===== config.mk =====
export PLATFORM = ihp-sg13g2
export DESIGN_NAME = sample_feeder
export DESIGN_NICKNAME = d
export VERILOG_FILES = /design/src/rtl/sample_feeder_pkg.sv /design/src/rtl/sample_feeder_fifo.sv /design/src/rtl/sample_feeder.sv
export SDC_FILE = /design/constraint.sdc
export NUM_CORES = 1
export LEC_CHECK = 0
export ABC_AREA = 0
export BUFFER_PORTS_ARGS = -buffer_cell sg13g2_buf_2
export CAP_MARGIN = 20
export CORE_MARGIN = 20
export CORE_UTILIZATION = 29
export CTS_BUF_LIST = sg13g2_buf_16
export CTS_CLUSTER_SIZE = 8
export DETAILED_ROUTE_END_ITERATION = 8
export GPL_TIMING_DRIVEN = 0
export PLACE_DENSITY = 0.41
export SLEW_MARGIN = 20
export SYNTH_ARGS = -nofsm -noshare
export SYNTH_HDL_FRONTEND = slang
export SYNTH_HIERARCHICAL = 1
export SYNTH_SLANG_ARGS = --single-unit

===== constraint.sdc =====
create_clock -name clk -period 5.4 [get_ports clk]
set_clock_uncertainty 0.15 [all_clocks]
set_input_delay 0.27 -clock clk [delete_from_list [all_inputs] [get_ports clk]]
set_output_delay 0.27 -clock clk [all_outputs]
set_load 0.01 [all_outputs]

===== src/rtl/sample_feeder_pkg.sv =====
// Shared defaults for the sample feeder: FIFO geometry, period counter width
// and the byte substituted when the FIFO runs dry.
package sample_feeder_pkg;

  localparam int unsigned DEFAULT_FIFO_DEPTH   = 16;
  localparam int unsigned DEFAULT_PERIOD_WIDTH = 16;
  localparam logic [7:0]  DEFAULT_IDLE_SAMPLE  = 8'd0;
  localparam int unsigned SAMPLE_WIDTH         = 8;

endpackage : sample_feeder_pkg


===== src/rtl/sample_feeder_fifo.sv =====
// Synchronous FIFO (sync_fifo role): memory, wrapping pointers, separate
// occupancy counter, full/empty and a synchronous flush that drops a concurrent push.
module sample_feeder_fifo #(
  parameter int unsigned WIDTH = 8,
  parameter int unsigned DEPTH = 16,
  localparam int unsigned PW   = $clog2(DEPTH),
  localparam int unsigned LW   = $clog2(DEPTH) + 1
) (
  input  logic             clk,
  input  logic             rst,
  input  logic             flush,
  input  logic             push,
  input  logic [WIDTH-1:0] wr_data,
  input  logic             pop,
  output logic [WIDTH-1:0] rd_data,
  output logic [LW-1:0]    level,
  output logic             full,
  output logic             empty
);

  logic [WIDTH-1:0] mem [DEPTH];
  logic [PW-1:0]    wr_ptr;
  logic [PW-1:0]    rd_ptr;
  logic             push_ok;
  logic             pop_ok;

  assign full    = (level == LW'(DEPTH));
  assign empty   = (level == '0);
  assign push_ok = push && !full && !flush;
  assign pop_ok  = pop && !empty && !flush;
  assign rd_data = mem[rd_ptr];

  // NOTE: storage has no reset; pointers and level define which entries are valid,
  // and leaving the array unreset lets it map onto plain RAM/flops without reset fan-out.
  always_ff @(posedge clk) begin
    if (push_ok) mem[wr_ptr] <= wr_data;
  end

  // NOTE: sequential state uses non-blocking assignments so every register
  // samples the pre-edge values, independent of statement order.
  always_ff @(posedge clk or negedge rst) begin
    if (!rst) begin
      wr_ptr <= '0;
      rd_ptr <= '0;
      level  <= '0;
    end else if (flush) begin
      wr_ptr <= '0;
      rd_ptr <= '0;
      level  <= '0;
    end else begin
      if (push_ok) wr_ptr <= wr_ptr + PW'(1);
      if (pop_ok)  rd_ptr <= rd_ptr + PW'(1);
      level <= level + LW'(push_ok) - LW'(pop_ok);
    end
  end

endmodule : sample_feeder_fifo


===== src/rtl/sample_feeder.sv =====
// Rate-controlled sample source: buffers host bytes and releases one per
// programmable period to the PWM modulator, substituting an idle byte on underrun.
module sample_feeder
  import sample_feeder_pkg::*;
#(
  parameter int unsigned FIFO_DEPTH   = DEFAULT_FIFO_DEPTH,
  parameter int unsigned PERIOD_WIDTH = DEFAULT_PERIOD_WIDTH,
  parameter logic [7:0]  IDLE_SAMPLE  = DEFAULT_IDLE_SAMPLE,
  localparam int unsigned LW          = $clog2(FIFO_DEPTH) + 1
) (
  input  logic                    clk,
  input  logic                    rst,
  input  logic                    enable,
  input  logic                    flush,
  input  logic [PERIOD_WIDTH-1:0] clks_per_sample,
  input  logic [7:0]              in_data,
  input  logic                    in_valid,
  output logic                    in_ready,
  output logic [7:0]              sample,
  output logic                    new_sample,
  output logic [LW-1:0]           level,
  output logic                    underrun,
  input  logic                    clear_underrun
);

  logic [PERIOD_WIDTH-1:0] count;
  logic [PERIOD_WIDTH-1:0] period;
  logic                    tick;
  logic                    have_data;
  logic                    pop;
  logic                    full;
  logic                    empty;
  logic [7:0]              head;

  sample_feeder_fifo #(
    .WIDTH (SAMPLE_WIDTH),
    .DEPTH (FIFO_DEPTH)
  ) u_fifo (
    .clk     (clk),
    .rst     (rst),
    .flush   (flush),
    .push    (in_valid && in_ready),
    .wr_data (in_data),
    .pop     (pop),
    .rd_data (head),
    .level   (level),
    .full    (full),
    .empty   (empty)
  );

  // Held low during reset so the host never sees a ready FIFO mid-reset.
  assign in_ready = rst && !full;

  // NOTE: every always_comb output gets a default first, so no path can infer a latch.
  always_comb begin
    period    = clks_per_sample;
    tick      = 1'b0;
    have_data = 1'b0;
    pop       = 1'b0;
    if (clks_per_sample == '0) period = PERIOD_WIDTH'(1);
    // >= rather than == so a period shortened below the current count ticks next cycle.
    if (enable && (count >= period - PERIOD_WIDTH'(1))) tick = 1'b1;
    // A flush in the same cycle empties the FIFO, so the tick must underrun.
    have_data = !empty && !flush;
    pop       = tick && have_data;
  end

  always_ff @(posedge clk or negedge rst) begin
    if (!rst) begin
      count      <= '0;
      sample     <= '0;
      new_sample <= 1'b0;
      underrun   <= 1'b0;
    end else begin
      new_sample <= tick;
      if (!enable || tick) count <= '0;
      else                 count <= count + PERIOD_WIDTH'(1);

      if (tick) sample <= have_data ? head : IDLE_SAMPLE;

      // Set has priority over clear.
      if (tick && !have_data) underrun <= 1'b1;
      else if (clear_underrun) underrun <= 1'b0;
    end
  end

endmodule : sample_feeder


==> metrics.md, run 1 <==
| Metric | Value |
|---|---|
| Initial Util | `between 20% and 30%` |
| Via density per instance | `between 6 and 7` |
| Final Hold Vio Count | `0` |
| Synthesized cell area | `around 17,000 µm²` |
| Global route overflow | `0` |
| Clk root buf | `buf_16` |
| Diodes inserted | `0` |
| Setup tns final | `0 ps` |
| # nets final | `roughly 1,100` |
| Required @ worst endpoint | `5400 ps` |
| Num ports | `between 40 and 50` |
| Period utilization | `between 60% and 70%` |
| Clock Sinks | `167` |
| Main synth FF type | `dfrbpq_1` |
| CTS Buffer Depth | `3` |
| Slew Limit Headroom | `between 80% and 90%` |
| Share of post-route cells with drive strength above 1 | `between 10 and 15%` |
| Flops & latches, synth | `about 170` |
| Post-synthesis sequential area ratio | `49.20%` |
| Placed cells | `a little under 1,000` |
| Sw Ratio | `15.83%` |
| GP Congestion | `between 0.4 and 0.5` |
| Setup crit end kind | `flip-flop` |
| Tmin final | `roughly 3300 ps` |
| NetSw | `slightly below 0.6 mW` |
| Crit start category | `primary input` |
| Core Box Area | `about 56,000 µm²` |
| Post-DP Area | `approximately 18,000 µm²` |
| Fin worst setup slack | `roughly 2100 ps` |
| Post-CTS setup buffers | `0` |
| Iteration-0 DRC Markers | `about 190` |
| Library cells used by synthesis | `41` |
| Internal Power | `around 3.1 mW` |
| Tapcell count | `0` |
| CTS tree | `done` |
| Leak | `approximately 2400 nW` |
| Util after Layout | `36.51%` |
| Hpwl dp | `25.29 mm` |
| Clock latency on the worst-skew pair | `between 200 and 300 ps` |
| Commonest cells after routing, fill and taps aside | `dfrbpq_1, mux2_1, tiehi` |
| Final setup vio count | `0` |
| Achievable Freq | `299.2 MHz` |
| Tot GR Track Use | `6.069%` |
| Commonest non-fill, non-tap cell in the layout | `dfrbpq_1` |
| Synthesis Warnings | `4` |
| Crit-path max FO | `8` |
| WHS Path Cells | `3` |
| Routed Antenna Nets | `0` |
| Post-Layout Cell Count | `roughly 1,000` |
| Failing checks | `max-fanout violations` |
| Residual DRC | `0` |
| Pin count of the biggest net entering global routing | `17` |
| Max-fanout violation count | `1` |
| Via count | `between 6,000 and 7,000` |
| R2R cell count | `17` |
| DR WL/cell | `around 34 µm` |
| Slew Viols, Final | `0` |
| Initial antenna violation count | `0` |
| Row cnt | `62` |
| Worst-margin pin slew | `approximately 500 ps` |
| Clock transition at path regs | `20 ps` |
| Final Power | `3.739 mW` |
| RSZ-0062 raised after global routing | `false` |
| Design Area, Final | `about 20,000 µm²` |
| Syn avg cell area | `about 22 µm²` |
| Hold Crit Class | `primary input to flip-flop` |
| CTS Buf Count | `49` |
| Detailed Route WL | `35.09 mm` |
| Worst EP arrival | `3340 ps` |
| Placement Setup Slack | `about 1700 ps` |
| DIE AREA | `about 80,000 µm²` |
| Synth-to-Final Area Change | `22.99%` |
| Pwr dens | `182.8 nW/µm²` |
| Outcome | `finished with violations` |
| Vias in the first global route | `~7,000` |
| Die height | `279.5 µm` |
| H-tree Lvls | `5` |
| Combinational power share | `between 4 and 5%` |
| Mapped Cells | `around 770` |
| Maximum vdd drop | `2.542 mV` |
| MaxCap Viol Count | `0` |
| Hold Slack | `roughly 79 ps` |
| Seq pwr share | `47.3%` |
| Die Wd | `279.5 µm` |
| Crit Path Class | `primary input to flip-flop` |
| First-pass GRT wire length | `52.57 mm` |
| First-pass detailed-route iteration total | `4` |
| Clk pwr share | `between 40 and 50%` |
| Port bufs | `36` |
==> worst paths after layout <==
check / start / end / slack (ps)
setup / recovery: clks_per_sample[3] / u_fifo/level[2]$_DFF_PN0_ / 2060
hold / removal: flush / u_fifo/level[0]$_DFF_PN0_ / 80
setup reg to reg: count[10]$_DFF_PN0_ / u_fifo/level[2]$_DFF_PN0_ / 2470
hold reg to reg: underrun$_DFFE_PN0P_ / underrun$_DFFE_PN0P_ / 140
max in group asynchronous: rst / sample[7]$_DFFE_PN0P_ / 3890
min in group asynchronous: rst / sample[3]$_DFFE_PN0P_ / 190
==> kinds of logic after synthesis <==
group	count (synthesis)	share of synthesized area (%)
xor+xnor	22	1.920
simple gates	236	14.18
flops	167	49.20
other cells	1	0.04365
buf+inv	86	6.721
compound gates	85	5.126
mux	176	22.80
==> cell type report <==
type	count	area, µm²
timing repair buffer	78	640.5
buffer	69	1023
fill	3476	35570
inverter	17	94.35
multi-input combinational	519	7323
tie	128	929.0
clock buffer	49	2223
sequential	167	8181
clock inverter	7	38.10
==> state kept, by name (all words and copies together), names as in the netlist <==
register	cells
sample	8
u_fifo/rd_ptr	4
u_fifo/level	5
new_sample	1
count	16
u_fifo/mem	128
underrun	1
u_fifo/wr_ptr	4
==> Yosys cell counts, types with 3 or more instances <==
cell,number,share of area [%]
or4_1,11,0.96
nand2b_1,16,0.87
buf_1,32,1.4
dfrbpq_1,167,49
and3_1,6,0.46
o21ai_1,26,1.4
buf_2,7,0.38
nor4_2,6,0.79
and2_1,18,0.98
or2_1,8,0.44
xor2_1,8,0.70
nor4_1,4,0.26
nand3_1,24,1.3
a21oi_1,37,2.0
nor3_1,8,0.44
nor3_2,7,0.69
inv_1,16,0.52
nand2_1,18,0.79
buf_8,22,3.1
xnor2_1,14,1.2
buf_16,3,0.82
a221oi_1,9,0.79
a21o_1,3,0.23
or3_1,9,0.69
nor2b_1,21,1.1
and4_1,4,0.35
nor2_1,51,2.2
a22oi_1,9,0.59
nand3b_1,8,0.61
nand4_1,10,0.65
mux2_1,146,16
buf_4,5,0.44
mux4_1,30,6.9
==> power by group through the flow <==
stage,sequential (mW),combinational (mW),clock (mW)
after global routing,1.77,0.171,1.90
after CTS,1.77,0.155,1.84
final,1.77,0.153,1.82
after floorplan,1.77,0.111,0
after global placement,1.78,0.148,0
after detailed placement,1.78,0.153,0
==> layer usage <==
layer | wire length [µm] | vias to the layer above | global-route usage [%]
Metal1 | - | 3339 | -
Metal2 | 18300 | 2823 | 14.16
Metal3 | 16440 | 45 | 10.41
Metal4 | 347 | 0 | 0.06066
Metal5 | 0 | - | 0
==> worst max-delay path, cell delays in order <==
cell and delay, ps:
buf_2 90, nor3_1 310, nand4_1 330, nor3_1 270, mux2_1 230, a221oi_1 150, and3_1 180, a221oi_1 70
nand2b_2 170, buf_8 100, buf_1 270, nor2b_1 100, buf_2 130, nor2b_1 240, nand4_1 190, a21o_1 150
a21oi_1 70
==> repair_timing <==
item / CTS / global route
hold buffers: 1 / 0
gates resized for setup: 0 / 0
hold endpoints to repair: 1 / 0
(Power assumes the default switching activity.)
==> run 2: changes to the inputs <==
- clock period: 5.4 -> 3.2 ns (I/O delays scaled with it)
==> run 2 against run 1 <==
  * Critical path type unchanged
  * Utilization increased by 0.40 points
  * Total power increased by 69%
  * The flow still finishes with violations (max-fanout violations)
  * Largest cell class unchanged
  * Routed wire length increased by 0.14%
  * Register-to-register slack got worse by 2000 ps
  * Clock power increased by 69%
==> metrics.md, run 2 (synthesis results as in run 1) <==
| Metric | Value |
|---|---|
| Outcome | `finished with violations (unchanged)` |
| Failing checks | `max-fanout violations (unchanged)` |
| Vias in the first global route | `6,859 (was 6,807)` |
| Pwr dens | `305.6 nW/µm² (was 182.8 nW/µm²)` |
| MaxCap Viol Count | `0 (unchanged)` |
| Reg-to-reg startpoint | `count[10]$_DFF_PN0_ (unchanged)` |
| Share of post-route cells with drive strength above 1 | `14.08% (was 13.93%)` |
| First-pass detailed-route iteration total | `5 (was 4)` |
| Metal2 Track Usage GR | `14.18% (was 14.16%)` |
| H-tree Lvls | `5 (unchanged)` |
| Achievable Freq | `~340 MHz` |
| CTS tree | `done (unchanged)` |
| Clk root buf | `buf_16 (unchanged)` |
| Initial antenna violation count | `0 (unchanged)` |
| Worst EP arrival | `2900 ps (was 3340 ps)` |
| CTS Buffer Depth | `3 (unchanged)` |
| Commonest non-fill, non-tap cell in the layout | `dfrbpq_1 (unchanged)` |
| Period utilization | `approximately 91%` |
| DIE AREA | `78,100 µm² (unchanged)` |
| Sw Ratio | `15.85% (was 15.83%)` |
| Slew Viols, Final | `0 (unchanged)` |
| Seq pwr share | `47.2% (was 47.3%)` |
| Die Wd | `279.5 µm (unchanged)` |
| R2R cell count | `17 (unchanged)` |
| Detailed Route WL | `35.14 mm (was 35.09 mm)` |
| Via count | `6,248 (was 6,207)` |
| Worst-margin pin slew | `495.4 ps (was 501.2 ps)` |
| Final setup vio count | `0 (unchanged)` |
| Pin count of the biggest net entering global routing | `17 (unchanged)` |
| Setup crit end kind | `flip-flop (unchanged)` |
| Max-fanout violation count | `1 (unchanged)` |
| Internal Power | `5.314 mW (was 3.145 mW)` |
| Residual DRC | `0 (unchanged)` |
| Combinational power share | `4.2% (was 4.1%)` |
| Post-Layout Cell Count | `1,051 (was 1,034)` |
| First-pass GRT wire length | `52.73 mm (was 52.57 mm)` |
| GR peak layer | `Metal2 (unchanged)` |
| Final Power | `6.318 mW (was 3.739 mW)` |
| Commonest cells after routing, fill and taps aside | `dfrbpq_1, mux2_1, tiehi (unchanged)` |
| Crit-path max FO | `8 (unchanged)` |
| Metal4 Use GR | `0.06066% (unchanged)` |
| Clock transition at path regs | `20 ps (about the same)` |
| Diodes inserted | `0 (unchanged)` |
| Metal3 global-route usage | `10.42% (was 10.41%)` |
| RSZ-0062 raised after global routing | `false (unchanged)` |
| NetSw | `1.001 mW (was 0.5919 mW)` |
| Global route overflow | `0 (unchanged)` |
| Crit start category | `primary input (unchanged)` |
| Iteration-0 DRC Markers | `191 (was 188)` |
| Clk pwr share | `48.6% (was 48.7%)` |
| Via density per instance | `5.945 (was 6.003)` |
| Slew Limit Headroom | `80.24% (was 80.01%)` |
| Hpwl dp | `25.29 mm (unchanged)` |
| Synth-to-Final Area Change | `24.33% (was 22.99%)` |
| GP Congestion | `0.4620 (unchanged)` |
| Register bank with the most flops | `u_fifo/mem (unchanged)` |
| CTS Buf Count | `49 (unchanged)` |
| Row cnt | `62 (unchanged)` |
| Clock Sinks | `167 (unchanged)` |
| DR WL/cell | `33.44 µm (was 33.94 µm)` |
| Tmin final | `slightly below 3000 ps` |
| # nets final | `1,076 (was 1,059)` |
| Final Hold Vio Count | `0 (unchanged)` |
| Maximum vdd drop | `4.299 mV (was 2.542 mV)` |
| Tot GR Track Use | `6.078% (was 6.069%)` |
| Placed cells | `977 (unchanged)` |
| Initial Util | `29.68% (unchanged)` |
| Top flop regs | `u_fifo/mem x128, count x16, sample x8 (unchanged)` |
| FF-to-FF setup slack | `490 ps (was 2470 ps)` |
| Hold Slack | `79.69 ps (was 79.34 ps)` |
| Hold Crit Class | `primary input to async pin (was primary input to flip-flop)` |
| Max FFs per register | `128 (unchanged)` |
| Port bufs | `36 (unchanged)` |
| Routed Antenna Nets | `0 (unchanged)` |
| Required @ worst endpoint | `3200 ps (was 5400 ps)` |
| Num ports | `46 (unchanged)` |
| Crit Path Class | `primary input to flip-flop (unchanged)` |
| Leak | `2351 nW (was 2363 nW)` |
| Clock latency on the worst-skew pair | `290 ps (about the same)` |
| Tapcell count | `0 (unchanged)` |
| Worst r2r dst | `u_fifo/level[2]$_DFF_PN0_ (unchanged)` |
| Die height | `279.5 µm (unchanged)` |
| Core Box Area | `56,020 µm² (unchanged)` |
[run 2: power by group through the flow]
stage	combinational, mW	sequential, mW	clock, mW
after CTS	0.268	2.98	3.10
after global placement	0.250	3.00	0
after floorplan	0.187	2.99	0
after detailed placement	0.258	3.00	0
after global routing	0.297	2.99	3.21
final	0.266	2.98	3.07
[run 2: worst max-delay path by stage]
stage,slack [ps],cells after the start,endpoint,start
2_1_floorplan,600,15,u_fifo/level[2]$_DFF_PN0_,clks_per_sample[9]
3_3_place_gp,-140,16,u_fifo/level[2]$_DFF_PN0_,clks_per_sample[8]
3_5_place_dp,-360,17,u_fifo/level[2]$_DFF_PN0_,clks_per_sample[3]
4_1_cts,40,20,u_fifo/level[2]$_DFF_PN0_,clks_per_sample[8]
5_1_grt,40,20,u_fifo/level[2]$_DFF_PN0_,clks_per_sample[9]
6_report,300,19,u_fifo/level[2]$_DFF_PN0_,clks_per_sample[3]
[run 2: metal layers]
metal	share of wire, %	wire length [µm]
Metal5	0	0
Metal4	0.84	295
Metal3	47	16410
Metal2	52	18440
[run 2: stage by stage]
step           instance area (µm²)  util (%)  setup WS [ps]  TNS, ps
5_1_grt                      20680     36.91          37.89        0
2_1_floorplan                17550         -          596.8        0
4_1_cts                      20640     36.84          36.08        0
3_3_place_gp                 17880     31.91         -139.0   -224.3
3_5_place_dp                 18170     32.44         -363.7    -2074
6_report                     20680     36.91          300.5        0
[run 2: final cells by class]
class,instances,area (µm²)
plain buffers,69,1023
clock inverters,7,38.10
flip-flops and latches,167,8181
fillers,3468,35350
multi-input cells,519,7327
tie cells,128,929.0
inverters,17,94.35
repair buffers,95,860.0
clock buffers,49,2223
[run 2: worst max-delay path, stage by stage]
cell and delay, ps:
buf_2 90, nor3_1 310, nand4_1 160, buf_1 120, buf_1 90, mux2_1 160, nand4_1 170, a221oi_1 180
and3_1 180, a221oi_1 70, nand2b_2 170, buf_8 100, buf_2 180, nor2b_1 80, buf_2 120, nor2b_2 180
nand4_1 170, a21o_1 150, a21oi_1 70
[run 2: timing repair]
item,CTS,global route
setup buffers,3,4
hold buffers,11,0
endpoints found under the hold margin,45,0
resized for setup,0,3
setup endpoints to repair,2,8
pin swaps,1,1
==> run 3: changes to the inputs <==
- CORE_UTILIZATION: 29 -> 45
- CTS_BUF_LIST: sg13g2_buf_16 -> sg13g2_buf_2 sg13g2_buf_4 sg13g2_buf_8
- PLACE_DENSITY: 0.41 -> 0.6
==> run 3 against run 2 <==
  * The flow still finishes with violations (max-fanout violations)
  * Final area is 5.4% lower
  * Largest cell class unchanged
  * Die area decreased by 31%
  * Critical endpoint is now u_fifo/level[4]$_DFF_PN0_
  * Register-to-register slack improved by 40 ps
  * Via count down 0.50%
==> metrics.md, run 3 (synthesis results as in run 1) <==
| Metric | Value |
|---|---|
| Via count | `6,217 (was 6,248)` |
| Hold EP | `underrun$_DFFE_PN0P_` |
| Initial Util | `45.82% (was 29.68%)` |
| FF-to-FF setup slack | `530 ps (was 490 ps)` |
| Via density per instance | `5.949 (was 5.945)` |
| Row cnt | `50 (was 62)` |
| Hold Slack | `145.7 ps (was 79.69 ps)` |
| Final setup vio count | `0 (unchanged)` |
| CP max stage cell | `nor4_2 (was nor3_1)` |
| Period utilization | `90.30% (was 90.61%)` |
| Commonest cells after routing, fill and taps aside | `dfrbpq_1, mux2_1, tiehi (unchanged)` |
| WHS Path Cells | `2` |
| Largest stage delay on the critical path | `340 ps (was 310 ps)` |
| Global route overflow | `0 (unchanged)` |
| Detailed Route WL | `31.34 mm (was 35.14 mm)` |
| Setup crit end kind | `flip-flop (unchanged)` |
| R2R cell count | `17 (unchanged)` |
| Tot GR Track Use | `7.718% (was 6.078%)` |
| RSZ-0062 raised after global routing | `false (unchanged)` |
| Initial antenna violation count | `0 (unchanged)` |
| DR WL/cell | `29.99 µm (was 33.44 µm)` |
| CTS tree | `done (unchanged)` |
| Util after Layout | `53.93% (was 36.91%)` |
| Maximum vdd drop | `4.113 mV (was 4.299 mV)` |
| Port bufs | `36 (unchanged)` |
| First-pass detailed-route iteration total | `4 (was 5)` |
| Die Wd | `232.2 µm (was 279.5 µm)` |
| Tmin final | `2890 ps (was 2899 ps)` |
| Failing checks | `max-fanout violations (unchanged)` |
| Worst-margin pin slew | `419.6 ps (was 495.4 ps)` |
| Max-fanout violation count | `1 (unchanged)` |
| Num ports | `46 (unchanged)` |
| # nets final | `1,070 (was 1,076)` |
| Cell family with most CP delay | `simple AND/OR/NAND/NOR gates (unchanged)` |
| Critical path depth | `18 (was 19)` |
| Iteration-0 DRC Markers | `223 (was 191)` |
| CTS Buf Count | `49 (unchanged)` |
| Clock latency on the worst-skew pair | `300 ps (was 290 ps)` |
| Share of post-route cells with drive strength above 1 | `14.07% (was 14.08%)` |
| Top flop regs | `u_fifo/mem x128, count x16, sample x8 (unchanged)` |
| Clock transition at path regs | `30 ps (was 20 ps)` |
| Register bank with the most flops | `u_fifo/mem (unchanged)` |
| First-pass GRT wire length | `47.25 mm (was 52.73 mm)` |
| Hold Crit Class | `flip-flop to flip-flop (was primary input to async pin)` |
| Routed Antenna Nets | `0 (unchanged)` |
| Pin count of the biggest net entering global routing | `17 (unchanged)` |
| Commonest non-fill, non-tap cell in the layout | `dfrbpq_1 (unchanged)` |
| GP Congestion | `0.4731 (was 0.4620)` |
| Clock Sinks | `167 (unchanged)` |
| Max FFs per register | `128 (unchanged)` |
| Crit Path Class | `primary input to flip-flop (unchanged)` |
| Slew Viols, Final | `0 (unchanged)` |
| H-tree Lvls | `5 (unchanged)` |
| Outcome | `finished with violations (unchanged)` |
| Reg-to-reg startpoint | `count[10]$_DFF_PN0_ (unchanged)` |
| Vias in the first global route | `6,692 (was 6,859)` |
| Final Power | `4.986 mW (was 6.318 mW)` |
| MaxCap Viol Count | `0 (unchanged)` |
| Pwr dens | `254.8 nW/µm² (was 305.6 nW/µm²)` |
| Worst r2r dst | `u_fifo/level[2]$_DFF_PN0_ (unchanged)` |
| Setup tns final | `0 ps (unchanged)` |
| Clk root buf | `buf_8 (was buf_16)` |
| Crit-path max FO | `8 (unchanged)` |
| Die height | `232.2 µm (was 279.5 µm)` |
| CTS Buffer Depth | `3 (unchanged)` |
| Leak | `1166 nW (was 2351 nW)` |
| Worst EP arrival | `2920 ps (was 2900 ps)` |
| Crit path buf inv count | `5 (was 6)` |
| Crit start category | `primary input (unchanged)` |
| Core Box Area | `36,290 µm² (was 56,020 µm²)` |
| Required @ worst endpoint | `3230 ps (was 3200 ps)` |
| Slew Limit Headroom | `83.26% (was 80.24%)` |
| Tapcell count | `0 (unchanged)` |
| Diodes inserted | `0 (unchanged)` |
| Hold Crit Start | `underrun$_DFFE_PN0P_` |
| Synth-to-Final Area Change | `17.68% (was 24.33%)` |
| Achievable Freq | `346.1 MHz (was 344.9 MHz)` |
| Residual DRC | `0 (unchanged)` |
| Hpwl dp | `22.50 mm (was 25.29 mm)` |
| Final Hold Vio Count | `0 (unchanged)` |
| CP Cell Sequence | `buf_1 > nor4_2 > nand4_1 > o21ai_1 > mux2_1 > a221oi_1 > nor3_2 > a221oi_1 > nand2b_2 > buf_8 > buf_2 > nor2b_1 > buf_2 > nand3b_1 > buf_1 > nor3_1 > mux2_1 > nor2_1 (was buf_2 > nor3_1 > nand4_1 > buf_1 > buf_1 > mux2_1 > nand4_1 > a221oi_1 > and3_1 > a221oi_1 > nand2b_2 > buf_8 > buf_2 > nor2b_1 > buf_2 > nor2b_2 > nand4_1 > a21o_1 > a21oi_1)` |
| DIE AREA | `53,930 µm² (was 78,100 µm²)` |
==> run 3: cell types whose count changed in the layout (fill, tap and decap cells not counted) <==
cell / change
buf_1: -4
nor3_1: -1
buf_8: +49
nor3_2: +1
buf_2: -2
buf_16: -49
==> run 3: worst max-delay path by stage <==
stage	start	to	slack [ps]
2_1_floorplan	clks_per_sample[9]	u_fifo/level[2]$_DFF_PN0_	600
3_3_place_gp	clks_per_sample[8]	u_fifo/level[2]$_DFF_PN0_	20
3_5_place_dp	clks_per_sample[3]	u_fifo/level[2]$_DFF_PN0_	-310
4_1_cts	clks_per_sample[14]	u_fifo/level[4]$_DFF_PN0_	120
5_1_grt	clks_per_sample[9]	u_fifo/level[2]$_DFF_PN0_	60
6_report	clks_per_sample[14]	u_fifo/level[4]$_DFF_PN0_	310
==> run 3: stage by stage <==
step | cells | cell area [µm²] | setup slack (ps)
2_1_floorplan | 900 | 17550 | 596.8
3_3_place_gp | 936 | 17880 | 22.45
3_5_place_dp | 976 | 18170 | -309.1
4_1_cts | 1045 | 19560 | 120.0
5_1_grt | 1045 | 19570 | 60.41
6_report | 1045 | 19570 | 310.4
==> run 3: power by group <==
group | total, mW | switching (mW) | internal, mW
combinational | 0.263 | 0.122 | 0.141
clock | 1.75 | 0.618 | 1.13
sequential | 2.98 | 0.0315 | 2.95
total | 4.99 | 0.772 | 4.21
==> run 3: routing by layer <==
metal	share of wire [%]	track usage [%]	wire, µm
Metal3	48	13.57	14940
Metal2	52	17.70	16140
Metal4	0.81	0	253
Metal5	0	0	0
==> run 3: cell type report <==
class,count,area (µm²)
buffer,69,1023
clock buffer,49,1156
clock inverter,7,38.10
fill,1942,16720
inverter,17,94.35
multi-input combinational,519,7334
sequential,167,8181
tie,128,929.0
timing repair buffer,89,812.9
==> run 3: repair_timing <==
action                                  4_1_cts  5_1_grt
endpoints found under the hold margin        56        0
pin swaps                                     1        0
hold buffers                                 11        0
resized for setup                             0        3
setup buffers                                 2        0
endpoints found under the setup margin        1        8
==> run 3: worst reg2reg max path, delay by kind of cell, from the launching register on <==
family	cells	stage delay [ps]
simple gates	7	1020
buf+inv	5	660
compound gates	5	560
flops	1	170
